`src/rtl/fix_stream_sched.sv`:
```
`timescale 1ns/1ps
`default_nettype none
// ============================================================================
// Module      : fix_stream_sched
// Description : Message-level round-robin scheduler sharing one fix_parser
//               between NREQ FIX byte-stream requesters. A grant covers a
//               whole message. The parser is resynchronised with a one-cycle
//               p_rst_o pulse before every message and after an abort. Bytes
//               reach the parser through one register stage. A requester that
//               stalls for TIMEOUT cycles mid-message is aborted.
// Ports       : clk, rst (async, active-high)
//               req_valid_i/req_data_i/req_last_i/req_ready_o : requesters
//               p_data_o/p_ctrl_o/p_rst_o                     : to parser
//               grant_o/grant_id_o/busy_o/abort_o             : status
// Options     : FIX_SCHED_SOH_CHECK_EN - abort when a message's last byte
//               is not SOH (8'h01).
// Revision    : 1.0 - initial release
// ============================================================================
module fix_stream_sched #(
    parameter int NREQ     = 4,
    parameter int IDLE_GAP = 2,
    parameter int TIMEOUT  = 255
) (
    input  logic                    clk,
    input  logic                    rst,
    input  logic [NREQ-1:0]         req_valid_i,
    input  logic [8*NREQ-1:0]       req_data_i,
    input  logic [NREQ-1:0]         req_last_i,
    output logic [NREQ-1:0]         req_ready_o,
    output logic [7:0]              p_data_o,
    output logic                    p_ctrl_o,
    output logic                    p_rst_o,
    output logic [NREQ-1:0]         grant_o,
    output logic [$clog2(NREQ)-1:0] grant_id_o,
    output logic                    busy_o,
    output logic                    abort_o
);

    localparam int ID_W = $clog2(NREQ);

    localparam logic [2:0] c_idle  = 3'd0;
    localparam logic [2:0] c_flush = 3'd1;
    localparam logic [2:0] c_xfer  = 3'd2;
    localparam logic [2:0] c_gap   = 3'd3;
    localparam logic [2:0] c_abort = 3'd4;

    localparam logic [15:0]     c_timeout_m1 = 16'(TIMEOUT - 1);
    // With IDLE_GAP = 0 the GAP state is never entered, so the wrapped value is unused.
    localparam logic [3:0]      c_gap_m1     = 4'(IDLE_GAP - 1);
    localparam logic [ID_W-1:0] c_last_id    = ID_W'(NREQ - 1);
    localparam bit              c_has_gap    = (IDLE_GAP != 0);

    logic [2:0]      r_state;
    logic [2:0]      w_state_nxt;
    logic [ID_W-1:0] r_ptr;
    logic [ID_W-1:0] r_gid;
    logic [15:0]     r_stall;
    logic [3:0]      r_gap;
    logic [7:0]      r_p_data;
    logic            r_p_ctrl;

    logic            w_sel_valid;
    logic            w_sel_last;
    logic [7:0]      w_sel_data;
    logic [NREQ-1:0] w_onehot;
    logic            w_pick_any;
    logic [ID_W-1:0] w_pick_id;
    int              w_scan;
    logic            w_acc;
    logic            w_bad_last;
    logic [ID_W-1:0] w_gid_inc;
    logic            w_busy;

    // Select the current owner's byte lane and build its one-hot code.
    always_comb begin
        w_sel_valid = 1'b0;
        w_sel_last  = 1'b0;
        w_sel_data  = 8'h00;
        w_onehot    = '0;
        for (int k = 0; k < NREQ; k++) begin
            if (r_gid == ID_W'(k)) begin
                w_sel_valid = req_valid_i[k];
                w_sel_last  = req_last_i[k];
                w_sel_data  = req_data_i[8*k +: 8];
                w_onehot[k] = 1'b1;
            end
        end
    end

    // Round-robin pick: first valid requester at or after r_ptr, wrapping.
    always_comb begin
        w_pick_any = 1'b0;
        w_pick_id  = '0;
        w_scan     = 0;
        for (int i = 0; i < NREQ; i++) begin
            w_scan = int'(r_ptr) + i;
            if (w_scan >= NREQ) begin
                w_scan = w_scan - NREQ;
            end
            if (!w_pick_any && req_valid_i[w_scan[ID_W-1:0]]) begin
                w_pick_any = 1'b1;
                w_pick_id  = w_scan[ID_W-1:0];
            end
        end
    end

    assign w_acc     = (r_state == c_xfer) && w_sel_valid;
    assign w_gid_inc = (r_gid == c_last_id) ? '0 : r_gid + ID_W'(1);

`ifdef FIX_SCHED_SOH_CHECK_EN
    assign w_bad_last = w_sel_last && (w_sel_data != 8'h01);
`else
    assign w_bad_last = 1'b0;
`endif

    // Next-state logic
    always_comb begin
        w_state_nxt = r_state;
        case (r_state)
            c_idle: begin
                if (w_pick_any) begin
                    w_state_nxt = c_flush;
                end
            end
            c_flush: begin
                w_state_nxt = c_xfer;
            end
            c_xfer: begin
                if (w_acc) begin
                    if (w_sel_last) begin
                        if (w_bad_last) begin
                            w_state_nxt = c_abort;
                        end else if (c_has_gap) begin
                            w_state_nxt = c_gap;
                        end else begin
                            w_state_nxt = c_idle;
                        end
                    end
                end else if (r_stall == c_timeout_m1) begin
                    // This idle cycle brings the stall count to TIMEOUT.
                    w_state_nxt = c_abort;
                end
            end
            c_gap: begin
                if (r_gap == 4'd0) begin
                    w_state_nxt = c_idle;
                end
            end
            c_abort: begin
                w_state_nxt = c_idle;
            end
            default: begin
                w_state_nxt = c_idle;
            end
        endcase
    end

    always_ff @(posedge clk or posedge rst) begin
        if (rst) begin
            r_state <= c_idle;
        end else begin
            r_state <= w_state_nxt;
        end
    end

    // Owner, rotation pointer, counters and the parser-facing byte stage.
    always_ff @(posedge clk or posedge rst) begin
        if (rst) begin
            r_ptr    <= '0;
            r_gid    <= '0;
            r_stall  <= 16'd0;
            r_gap    <= 4'd0;
            r_p_data <= 8'h00;
            r_p_ctrl <= 1'b0;
        end else begin
            r_p_ctrl <= w_acc;
            if (w_acc) begin
                r_p_data <= w_sel_data;
            end
            case (r_state)
                c_idle: begin
                    if (w_pick_any) begin
                        r_gid <= w_pick_id;
                    end
                end
                c_flush: begin
                    r_stall <= 16'd0;
                end
                c_xfer: begin
                    if (w_acc) begin
                        r_stall <= 16'd0;
                        r_gap   <= c_gap_m1;
                        // A rejected last byte rotates the pointer in ABORT instead.
                        if (w_sel_last && !w_bad_last) begin
                            r_ptr <= w_gid_inc;
                        end
                    end else begin
                        r_stall <= r_stall + 16'd1;
                    end
                end
                c_gap: begin
                    r_gap <= r_gap - 4'd1;
                end
                c_abort: begin
                    r_ptr <= w_gid_inc;
                end
                default: begin
                end
            endcase
        end
    end

    assign w_busy      = (r_state != c_idle);
    assign busy_o      = w_busy;
    // Ready depends only on state and owner so a requester never sees a
    // combinational path from its own valid.
    assign req_ready_o = (r_state == c_xfer) ? w_onehot : '0;
    assign grant_o     = w_busy ? w_onehot : '0;
    assign grant_id_o  = w_busy ? r_gid : '0;
    assign p_rst_o     = (r_state == c_flush) || (r_state == c_abort);
    assign abort_o     = (r_state == c_abort);
    assign p_data_o    = r_p_data;
    assign p_ctrl_o    = r_p_ctrl;

endmodule
`default_nettype wire

```
`config.mk`:
```
export PLATFORM = asap7
export DESIGN_NAME = fix_stream_sched
export DESIGN_NICKNAME = d
export VERILOG_FILES = /design/src/rtl/fix_stream_sched.sv
export SDC_FILE = /design/constraint.sdc
export NUM_CORES = 1
export LEC_CHECK = 0
export ABC_CLOCK_PERIOD_IN_PS = 310
export BUFFER_PORTS_ARGS = -buffer_cell BUFx4_ASAP7_75t_R
export CAP_MARGIN = 20
export CORE_AREA = 1 1 9.3 9.5
export CORNER = BC
export CTS_CLUSTER_DIAMETER = 10
export DETAILED_ROUTE_END_ITERATION = 7
export DIE_AREA = 0 0 10.3 10.5
export GPL_TIMING_DRIVEN = 0
export HOLD_SLACK_MARGIN = 2.0
export PLACE_DENSITY = 0.8
export SYNTH_ARGS = -nofsm -noshare
export SYNTH_HDL_FRONTEND = slang
export SYNTH_SLANG_ARGS = --single-unit
export TNS_END_PERCENT = 50
```
`constraint.sdc`:
```
# times in ps, capacitances in fF
create_clock -name clk -period 310 [get_ports clk]
set_clock_uncertainty 10 [all_clocks]
set_input_delay 62 -clock clk [delete_from_list [all_inputs] [get_ports clk]]
set_output_delay 62 -clock clk [all_outputs]
set_load 2 [all_outputs]
```
==> parameters.txt, run 1 <==
Parameter                              Value

Finish
  Antenna diode count    0
  Area growth syn-to-layout    29.5%
  Final #Nets    between 400 and 500
  Fraction of final layout cells with drive strength greater than 1    roughly two fifths
  FF/Latch Area    13.6 um^2
  Area occupied by multi-input gates    19.4 um^2
  Filler instances    382

Global routing
  Global-route congestion overflow total    0
  Global Route Usage Sum    8.64%
  Global-route wire length before repair    ~1200 um
  Vias in the first global route    2734
  Largest net degree at the start of global routing    37

Synthesis
  Number of warnings reported in the yosys synthesis log    1
  Number of instances in the synthesized netlist    approximately 290
  Top cells by area, synth    DFFASRHQNx1_ASAP7_75t_R, AO21x1_ASAP7_75t_R, AND2x2_ASAP7_75t_R, OAI21x1_ASAP7_75t_R, OA211x2_ASAP7_75t_R
  Top-count cell post-synth    AO21x1_ASAP7_75t_R
  Share of the synthesized area in the top cell type    37.6%
  Commonest cells post-synth    AO21x1_ASAP7_75t_R, DFFASRHQNx1_ASAP7_75t_R, INVx1_ASAP7_75t_R, AND2x2_ASAP7_75t_R, BUFx2_ASAP7_75t_R
  Flops & latches, synth    36
  Unique cell type count in the Yosys netlist    29
  Netlist area before placement    36.3 um^2
  Avg Synthesized Cell Area    ~0.13 um^2
  Primary FF master, synth    DFFASRHQNx1_ASAP7_75t_R
  Yosys top cell by area    DFFASRHQNx1_ASAP7_75t_R
  Fraction of registers with async set or reset after synthesis    100%
  Sequential area share after synthesis    37.6%

CTS
  Resize count post-CTS    0
  Clock latency of the later-clocked register in the worst-skew pair    38 ps
  Inserted Clock Buffers    5
  Clock root buffer    BUFx2_ASAP7_75t_R
  Clock tree sinks    36
  CTS tree    done
  Hold-fix buffers, CTS    0
  Post-CTS Setup Repair Bufs    0
  Maximum level of the CTS H-tree    2
  CTS clk-pin slew, worst paths    about 23 ps
  Maximum number of buffers from clock root to sink    2

Timing
  Slew at the pin closest to its max-slew limit    100 ps
  Final hold vios    0
  Max Freq    between 3 and 4 GHz
  Clock period minus final worst setup slack    298 ps
  Post-Route Setup TNS    0 ps
  Share of the clock period used by the worst path after layout    96.0%
  Headroom to the max-slew limit    approximately 69%
  Final setup violating endpoints    0
  Max-slew violations    0
  Unrepaired setup endpoints after global routing    no

Critical path
  Worst EP required    between 200 and 250 ps
  Sort of element at the start of the critical path    register
  Setup Crit Path Kind    register to output pin
  Sort of element at the end of the critical path    output pin
  Arr. time, crit path    226 ps
  R2r setup slk    ~65 ps
  Critical Path Fanout Max    10

Power
  Net Switching    427 uW
  Switch share    about 41%
  Internal portion of total power    617 uW
  Flop pwr share    22.5%
  Clock network fraction of total power    9.9%
  Power density normalized to cell area    22200 nW/um^2
  Static leakage power    25.4 nW
  Worst voltage drop across the vdd grid    6340 uV
  Portion of total power attributed to combinational logic    67.6%
  Total Power    1.04 mW

Route
  Routed length per instance    between 1.5 and 2 um
  M2 routed wirelength after detailed routing    276 um
  Number of antenna-violating nets in the routed design    0
  Via count normalized by instance count    ~6.4
  M3 WL    349 um
  M4 wirelength from detailed routing    67 um
  Pre-antenna DRT Iters    3
  Number of vias after detailed routing    2930
  Routed wire length    approximately 740 um
  DRC    0
  DRC marker count from the first detailed-route iteration    128

Floorplan
  Die outline height    10.5 um
  Initial Util    between 50% and 60%
  Die ar.    108 um^2
  Core Rows    31
  Number of I/O pins    64
  Die Wd    about 10 um
  Total core area    69.2 um^2

Min path
  Min-delay worst type    register to register

Status
  Status    complete, no violations

Placement
  GPL Wtd Cong    around 0.57
  Buffers on Ports    63
  Post-detail-place hpwl    about 600 um

Run
  Number of violations of the max-capacitance limit    0
-- per-layer routing --
metal  global-route usage, %  vias up  share of wire [%]
M3                      16.2      167                 47
M5                      4.13        0                6.3
M1                         -     1171                  -
M4                      2.79       47                9.0
M6                         0        0                  0
M2                      19.5     1545                 37
M7                         0        -                  0
-- sequential cells by signal (all words and copies together) (netlist names) --
register and count:
p_data_o 8, r_gap 4, r_stall 16, r_ptr 2, r_gid 2, r_state 3, p_ctrl_o 1
-- layout by cell type (no fill, tap or decap), types with 5 or more instances in the layout --
cell	Yosys	final
OR4x1_ASAP7_75t_R	8	8
OR5x1_ASAP7_75t_R	5	5
AO21x1_ASAP7_75t_R	49	49
TIEHIx1_ASAP7_75t_R	1	36
INVx1_ASAP7_75t_R	34	34
NAND2x1_ASAP7_75t_R	9	9
OA21x2_ASAP7_75t_R	11	11
AND3x1_ASAP7_75t_R	12	12
OR2x2_ASAP7_75t_R	14	14
OR3x1_ASAP7_75t_R	8	8
OAI21x1_ASAP7_75t_R	15	15
BUFx4_ASAP7_75t_R	0	63
NOR2x1_ASAP7_75t_R	9	9
BUFx2_ASAP7_75t_R	18	24
AND2x2_ASAP7_75t_R	22	22
OA211x2_ASAP7_75t_R	14	14
DFFASRHQNx1_ASAP7_75t_R	36	36
-- final cells by class --
class	instances	share of cell area (%)
Buffer	21	3.48
Inverter	35	3.29
Timing Repair Buffer	64	14.3
Multi-Input combinational cell	196	41.3
Sequential cell	36	29.1
Tie cell	36	3.35
Clock buffer	7	1.43
Tap cell	62	3.85
-- worst max-delay path: stages (launching register included) --
cell and delay, ps:
DFFASRHQNx1_ASAP7_75t_R 59, BUFx2_ASAP7_75t_R 30, INVx1_ASAP7_75t_R 27, BUFx2_ASAP7_75t_R 30
AND3x1_ASAP7_75t_R 21, BUFx4_ASAP7_75t_R 19
-- cells by family (layout without fill, tap and decap cells) --
family,Yosys count,in the layout,synth area share (%)
compound gates,102,102,29.2
xor+xnor,3,3,1.33
buf+inv,56,127,8.77
flops,36,36,37.6
other cells,1,36,0.121
simple gates,91,91,23.0
-- worst paths after layout --
path / start / end / cells after the start
min in group asynchronous: rst / p_data_o[7] / 2
max reg2reg: r_stall[1] / r_stall[13] / 6
min reg2reg: r_stall[15] / r_stall[15] / 1
max: r_gid[1] / grant_o[2] / 5
min: r_stall[15] / r_stall[15] / 1
max in group asynchronous: rst / r_gid[0] / 3
-- metrics by stage --
stage | hold slack (ps) | area, um^2 | setup WS [ps] | utilization [%] | cells
global placement | 27.7 | 46.0 | 56.6 | 66.6 | 449
finish | 29.3 | 47.0 | 12.5 | 67.9 | 457
global route | 30.1 | 47.0 | 2.28 | 67.9 | 457
detailed placement | 28.6 | 46.0 | 57.0 | 66.6 | 449
CTS | 28.9 | 46.7 | 12.4 | 67.5 | 456
floorplan | 26.9 | 37.8 | 80.1 | - | 324
-- power by group through the flow --
| stage | logic (mW) | clock network, mW | registers, mW |
|---|---|---|---|
| 3_5_place_dp | 0.704 | 0 | 0.240 |
| 4_1_cts | 0.706 | 0.103 | 0.235 |
| 6_report | 0.706 | 0.103 | 0.235 |
| 5_1_grt | 0.737 | 0.108 | 0.237 |
| 3_3_place_gp | 0.698 | 0 | 0.239 |
| 2_1_floorplan | 0.556 | 0 | 0.236 |
Power figures use the tool's default switching activity.
==> inputs of run 2 (changes only) <==
==> config.mk (replaced) <==
export PLATFORM = asap7
export DESIGN_NAME = fix_stream_sched
export DESIGN_NICKNAME = d
export VERILOG_FILES = /design/src/rtl/fix_stream_sched.sv
export SDC_FILE = /design/constraint.sdc
export NUM_CORES = 1
export LEC_CHECK = 0
export ABC_CLOCK_PERIOD_IN_PS = 270
export BUFFER_PORTS_ARGS = -buffer_cell BUFx4_ASAP7_75t_R
export CAP_MARGIN = 20
export CORE_AREA = 1 1 9.7 9.9
export CORNER = BC
export CTS_CLUSTER_DIAMETER = 10
export DETAILED_ROUTE_END_ITERATION = 7
export DIE_AREA = 0 0 10.7 10.9
export GPL_TIMING_DRIVEN = 0
export HOLD_SLACK_MARGIN = 2.0
export PLACE_DENSITY = 0.76
export SETUP_SLACK_MARGIN = 40.0
export SYNTH_ARGS = -nofsm -noshare
export SYNTH_HDL_FRONTEND = slang
export SYNTH_SLANG_ARGS = --single-unit
export TNS_END_PERCENT = 50
==> constraint.sdc (replaced) <==
# times in ps, capacitances in fF
create_clock -name clk -period 270 [get_ports clk]
set_clock_uncertainty 10 [all_clocks]
set_input_delay 40.5 -clock clk [delete_from_list [all_inputs] [get_ports clk]]
set_output_delay 40.5 -clock clk [all_outputs]
set_load 2 [all_outputs]
==> run 2 against run 1 <==
Net effect: hold slack worse by 12 ps; clock power up 48%; clock-buffer cell count unchanged; critical path type is now register to register.
==> parameters.txt, run 2 (synthesis gave the netlist of run 1 again) <==
Parameter                              Value

Critical path
  Critical Path Fanout Max    8 (-2)
  Sort of element at the start of the critical path    register
  Buffer and inverter count on the worst path    4 (unchanged)
  Worst stage delay on the critical path    50 ps (-8 ps)
  Worst EP required    287 ps (+49 ps)
  Setup Crit Path Kind    register to register
  Arr. time, crit path    246 ps (+20 ps)
  Slowest stage cell on the critical path    DFFASRHQNx1_ASAP7_75t_R
  Sort of element at the end of the critical path    register
  List of cells traversed by the critical path    BUFx3 -> BUFx6f -> NAND2x1 -> OA211x2 -> OR3x1 -> INVx2 -> BUFx6f -> OA211x2 -> AO21x1
  Cell class contributing the biggest share of worst-path delay    compound AO/OA/AOI/OAI gates

Floorplan
  Total core area    74.6 um^2 (+7.9%)
  Die ar.    117 um^2 (+7.8%)
  Initial Util    48.6% (-3.9 points)
  Core Rows    32 (+3.2%)
  Number of I/O pins    64 (unchanged)
  Die outline height    10.9 um (+3.8%)
  Die Wd    10.7 um (+3.9%)

Timing
  Unrepaired setup endpoints after global routing    yes
  Post-Route Setup TNS    0 ps (unchanged)
  Headroom to the max-slew limit    65.3% (-3.4 points)
  Final hold vios    0 (unchanged)
  Final setup violating endpoints    0 (unchanged)
  Max-slew violations    0 (unchanged)
  Clock period minus final worst setup slack    229 ps
  Post-Route Hold Slack    17.6 ps (-11.7 ps)
  Share of the clock period used by the worst path after layout    84.7%
  Max Freq    4.37 GHz
  Slew at the pin closest to its max-slew limit    111 ps (+11.0 ps)

Finish
  Filler instances    429 (+12%)
  Number of cells in the finished layout apart from fillers    474 (+3.7%)
  Antenna diode count    0 (unchanged)
  Max FFs per register    16 (unchanged)
  Most common cell after layout, fill and taps aside    BUFx4_ASAP7_75t_R
  Leading cell types in the layout, fill and taps excluded    BUFx4_ASAP7_75t_R, AO21x1_ASAP7_75t_R, DFFASRHQNx1_ASAP7_75t_R, TIEHIx1_ASAP7_75t_R, INVx1_ASAP7_75t_R
  Fraction of final layout cells with drive strength greater than 1    43.4% (+3.4 points)
  Final #Nets    451 (+3.2%)
  Register with the most flip-flops    r_stall
  Area growth syn-to-layout    36.1%
  Core occupancy in the finished layout    66.1% (-1.8 points)

Status
  Status    complete, no violations

CTS
  Clock latency of the later-clocked register in the worst-skew pair    40 ps (about the same)
  Clock tree sinks    36 (unchanged)
  Maximum level of the CTS H-tree    2 (unchanged)
  Clock root buffer    BUFx2_ASAP7_75t_R
  Inserted Clock Buffers    5 (unchanged)
  CTS tree    done
  CTS clk-pin slew, worst paths    28 ps (+4 ps)
  Hold-fix buffers, CTS    0 (unchanged)
  Maximum number of buffers from clock root to sink    2 (unchanged)

Global routing
  Global-route congestion overflow total    0 (unchanged)
  Global Route Usage Sum    8.46% (-0.18 points)
  Vias in the first global route    2851 (+4.3%)
  Largest net degree at the start of global routing    37 (unchanged)
  Global-route wire length before repair    1280 um (+3.7%)

Route
  DRC    0 (unchanged)
  Number of antenna-violating nets in the routed design    0 (unchanged)
  Number of vias after detailed routing    3013 (+2.8%)
  Routed wire length    790 um (+6.6%)
  DRC marker count from the first detailed-route iteration    55 (-57%)
  Via count normalized by instance count    6.36 (-0.86%)
  Routed length per instance    1.67 um (+2.8%)
  Pre-antenna DRT Iters    4 (+1)

Power
  Power density normalized to cell area    26600 nW/um^2 (+19%)
  Static leakage power    28.4 nW (+12%)
  Worst voltage drop across the vdd grid    7080 uV (+12%)
  Total Power    1.31 mW (+26%)

Placement
  Post-detail-place hpwl    604 um (+0.92%)
  Count of placed standard cells including taps    451 (+0.45%)
  GPL Wtd Cong    0.541 (-5.7%)
  Buffers on Ports    63 (unchanged)

Run
  Number of violations of the max-capacitance limit    0 (unchanged)

Min path
  Min-delay worst type    primary input to asynchronous set/reset pin
[run 2: changes by cell type in the layout (fill, tap and decap cells not counted)]
cell	delta
AND3x1_ASAP7_75t_R	-2
AND3x4_ASAP7_75t_R	+2
BUFx12_ASAP7_75t_R	+2
BUFx12f_ASAP7_75t_R	-1
BUFx2_ASAP7_75t_R	-11
BUFx3_ASAP7_75t_R	+15
BUFx4f_ASAP7_75t_R	+3
BUFx6f_ASAP7_75t_R	+6
INVx1_ASAP7_75t_R	-3
INVx2_ASAP7_75t_R	+1
INVx3_ASAP7_75t_R	+2
INVx5_ASAP7_75t_R	+1
[run 2: where the power goes]
part / total (mW) / switching [mW] / internal, mW
clock network: 0.152 / 0.0734 / 0.0783
registers: 0.264 / 0.0297 / 0.235
logic: 0.895 / 0.417 / 0.478
[run 2: through the flow]
step	worst slack, ps	instance area, um^2
4_1_cts	36.5	48.4
6_report	41.2	49.4
2_1_floorplan	40.1	37.8
5_1_grt	35.7	49.4
3_3_place_gp	33.2	46.1
3_5_place_dp	31.6	46.1
[run 2: cell type report]
class                      instances  area, um^2  share of cell area [%]
buffer                            21        2.04                    4.13
clock buffer                       7       0.831                    1.68
clock inverter                     1       0.102                   0.207
inverter                          35        1.62                    3.28
multi-input combinational        196        19.6                    39.8
sequential                        36        13.6                    27.6
tap                               64        1.87                    3.78
tie                               36        1.57                    3.19
timing repair buffer              78        8.06                    16.3
[run 2: per-layer routing]
metal,GRT usage [%],vias to the layer above,routed length (um)
M1,-,1200,-
M2,19.3,1590,287
M3,15.4,177,371
M4,2.69,46,78
M5,4.32,0,52
M6,0,0,0
M7,0,-,0
[run 2: path summary, 6_finish.rpt]
path / end / from / slack [ps] / cells past startpoint
min in group clk: r_gid[1] / req_valid_i[3] / 23 / 4
hold reg to reg: r_stall[15] / r_stall[15] / 29 / 1
setup / recovery: p_data_o[2] / r_gid[1] / 41 / 9
hold / removal: p_data_o[7] / rst / 18 / 2
setup reg to reg: p_data_o[2] / r_gid[1] / 41 / 9
max in group asynchronous: r_gid[0] / rst / 165 / 3
[run 2: repair_timing]
item	CTS	global route
endpoints found under the setup margin	15	21
setup buffers	9	5
pin swaps	2	6
endpoints found under the hold margin	0	0
resized for setup	22	8
==> inputs of run 3 (changes only) <==
--- a/config.mk
+++ b/config.mk
@@ -5,17 +5,17 @@
 export SDC_FILE = /design/constraint.sdc
 export NUM_CORES = 1
 export LEC_CHECK = 0
-export ABC_CLOCK_PERIOD_IN_PS = 270
+export ABC_CLOCK_PERIOD_IN_PS = 240
 export BUFFER_PORTS_ARGS = -buffer_cell BUFx4_ASAP7_75t_R
 export CAP_MARGIN = 20
-export CORE_AREA = 1 1 9.7 9.9
+export CORE_AREA = 1 1 9.3 9.5
 export CORNER = BC
 export CTS_CLUSTER_DIAMETER = 10
 export DETAILED_ROUTE_END_ITERATION = 7
-export DIE_AREA = 0 0 10.7 10.9
+export DIE_AREA = 0 0 10.3 10.5
 export GPL_TIMING_DRIVEN = 0
 export HOLD_SLACK_MARGIN = 2.0
-export PLACE_DENSITY = 0.76
+export PLACE_DENSITY = 0.8
 export SETUP_SLACK_MARGIN = 40.0
 export SYNTH_ARGS = -nofsm -noshare
 export SYNTH_HDL_FRONTEND = slang
==> constraint.sdc (replaced) <==
# times in ps, capacitances in fF
create_clock -name clk -period 240 [get_ports clk]
set_clock_uncertainty 10 [all_clocks]
set_input_delay 36 -clock clk [delete_from_list [all_inputs] [get_ports clk]]
set_output_delay 36 -clock clk [all_outputs]
set_load 2 [all_outputs]
==> run 3 against run 2 <==
Net effect: clock-buffer cell count stayed put; hold slack worse by 2.7 ps; combinational power up 22%; via count rose by 5.8%; first-iteration DRC count grew 40%; clock power decreased by 13%; non-clock buffer count is 15 higher; critical endpoint is now req_ready_o[3]; highest routed layer unchanged.
==> parameters.txt, run 3 (synthesis gave the netlist of run 1 again) <==
Parameter                              Value

Status
  Status    complete, no violations

Critical path
  Worst EP required    194 ps (-93 ps)
  Sort of element at the start of the critical path    register
  Critical Path Fanout Max    6 (-2)
  RR Endpoint    r_stall[13]
  Crit Reg-Reg Startpoint    r_stall[0]
  Sort of element at the end of the critical path    output pin
  Number of cell instances on the worst register-to-register path    7 (-2)
  R2r setup slk    25 ps (-16 ps)
  Setup Crit Path Kind    register to output pin
  Beginning of the critical path    r_state[2]
  Arr. time, crit path    170 ps (-75 ps)

Floorplan
  Total core area    69.2 um^2 (-7.4%)
  Die outline height    10.5 um (-3.7%)
  Core Rows    31 (-3.1%)
  Number of I/O pins    64 (unchanged)
  Die ar.    108 um^2 (-7.3%)
  Die Wd    10.3 um (-3.7%)
  Initial Util    52.4% (+3.9 points)

Timing
  Share of the clock period used by the worst path after layout    90.2%
  Max Freq    4.62 GHz
  Final hold vios    0 (unchanged)
  Clock period minus final worst setup slack    216 ps
  Headroom to the max-slew limit    65.5% (+0.18 points)
  Slew at the pin closest to its max-slew limit    111 ps (-0.565 ps)
  Post-Route Setup TNS    0 ps (unchanged)
  Final setup violating endpoints    0 (unchanged)
  Max-slew violations    0 (unchanged)
  Unrepaired setup endpoints after global routing    yes

Route
  M2 routed wirelength after detailed routing    292 um (+1.7%)
  Routed length per instance    1.69 um (+1.2%)
  Routed wire length    820 um (+3.8%)
  Pre-antenna DRT Iters    3 (-1)
  DRC    0 (unchanged)
  Via count normalized by instance count    6.56 (+3.2%)
  Number of vias after detailed routing    3188 (+5.8%)
  M3 WL    401 um (+8.1%)
  M4 wirelength from detailed routing    85 um (+9.0%)
  DRC marker count from the first detailed-route iteration    77 (+40%)
  Number of antenna-violating nets in the routed design    0 (unchanged)

Power
  Static leakage power    30.9 nW (+8.7%)
  Power density normalized to cell area    29800 nW/um^2 (+12%)
  Flop pwr share    19.6% (-0.6 points)
  Portion of total power attributed to combinational logic    71.7% (+3.4 points)
  Switch share    39.4% (-0.20 points)
  Clock network fraction of total power    8.7% (-2.9 points)
  Internal portion of total power    922 uW (+16%)
  Worst voltage drop across the vdd grid    8380 uV (+18%)
  Net Switching    600 uW (+15%)

Min path
  Min-delay worst type    primary input to asynchronous set/reset pin

Finish
  Register with the most flip-flops    r_stall
  Fraction of final layout cells with drive strength greater than 1    45.5% (+2.1 points)
  Area growth syn-to-layout    40.7%
  Antenna diode count    0 (unchanged)
  Leading cell types in the layout, fill and taps excluded    BUFx4_ASAP7_75t_R, AO21x1_ASAP7_75t_R, DFFASRHQNx1_ASAP7_75t_R, TIEHIx1_ASAP7_75t_R, BUFx3_ASAP7_75t_R
  Final #Nets    466 (+3.3%)
  Filler instances    345 (-20%)
  Most common cell after layout, fill and taps aside    BUFx4_ASAP7_75t_R
  Max FFs per register    16 (unchanged)
  Number of cells in the finished layout apart from fillers    486 (+2.5%)

Global routing
  Largest net degree at the start of global routing    37 (unchanged)
  Global-route wire length before repair    1330 um (+3.8%)
  Global-route congestion overflow total    0 (unchanged)
  Vias in the first global route    3004 (+5.4%)
  Global Route Usage Sum    9.28% (+0.83 points)

CTS
  CTS tree    done
  Inserted Clock Buffers    5 (unchanged)
  Maximum number of buffers from clock root to sink    2 (unchanged)
  Clock tree sinks    36 (unchanged)
  Clock root buffer    BUFx2_ASAP7_75t_R
  CTS clk-pin slew, worst paths    25 ps (-3 ps)
  Clock latency of the later-clocked register in the worst-skew pair    38 ps (-2 ps)
  Maximum level of the CTS H-tree    2 (unchanged)

Placement
  Post-detail-place hpwl    610 um (+1.1%)
  Buffers on Ports    63 (unchanged)
  Count of placed standard cells including taps    449 (-0.44%)
  GPL Wtd Cong    0.561 (+3.7%)

Run
  Number of violations of the max-capacitance limit    0 (unchanged)
## run 3: repair_timing
item / 4_1_cts / 5_1_grt
hold buffers: 0 / 0
pin swaps: 14 / 13
gates resized for setup: 35 / 10
setup buffers: 25 / 4
setup endpoints to repair: 42 / 44
## run 3: worst max-delay path: stages (launching register included)
cell                     delay (ps)
DFFASRHQNx1_ASAP7_75t_R          42
BUFx3_ASAP7_75t_R                18
BUFx3_ASAP7_75t_R                14
AND3x4_ASAP7_75t_R               23
AND3x1_ASAP7_75t_R               20
BUFx4f_ASAP7_75t_R               14
## run 3: worst max-delay path by stage
| stage | end | slack, ps | cells past startpoint |
|---|---|---|---|
| 2_1_floorplan | r_stall[13] | 15 | 6 |
| 3_3_place_gp | r_stall[13] | 8 | 6 |
| 3_5_place_dp | r_stall[13] | 7 | 6 |
| 4_1_cts | r_stall[13] | 23 | 7 |
| 5_1_grt | req_ready_o[3] | 19 | 5 |
| 6_report | req_ready_o[3] | 24 | 5 |
## run 3: final cells by class
class	count	area [um^2]	share of cell area, %
well taps	62	1.81	3.54
multi-input cells	196	19.7	38.6
flip-flops and latches	36	13.6	26.7
plain buffers	21	2.33	4.57
repair buffers	93	9.65	18.9
clock buffers	7	0.671	1.31
tie cells	36	1.57	3.09
inverters	35	1.66	3.26
## run 3: stage by stage
| step | instance area [um^2] | hold WS, ps | power, mW | utilization [%] | worst slack [ps] |
|---|---|---|---|---|---|
| 6_report | 51.0 | 14.9 | 1.52 | 73.8 | 23.5 |
| 2_1_floorplan | 38.1 | 26.9 | 1.04 | - | 14.8 |
| 4_1_cts | 50.1 | 21.0 | 1.48 | 72.4 | 23.2 |
| 5_1_grt | 51.0 | 15.8 | 1.57 | 73.8 | 19.1 |
| 3_5_place_dp | 46.3 | 28.1 | 1.24 | 66.9 | 7.06 |
| 3_3_place_gp | 46.3 | 27.7 | 1.23 | 66.9 | 7.71 |
## run 3: per-layer routing
layer  share of wire, %  GRT usage [%]  vias to the layer above
M5                  5.0           3.43                        0
M4                   10           3.23                       45
M1                    -              -                     1229
M7                    0              0                        -
M2                   36           19.6                     1697
M6                    0              0                        0
M3                   49           19.0                      217
## run 3: power by group through the flow
stage	logic, mW	clock network (mW)	registers (mW)
3_5_place_dp	0.924	0	0.311
3_3_place_gp	0.917	0	0.309
5_1_grt	1.13	0.139	0.302
6_report	1.09	0.133	0.299
4_1_cts	1.05	0.132	0.298
2_1_floorplan	0.731	0	0.305
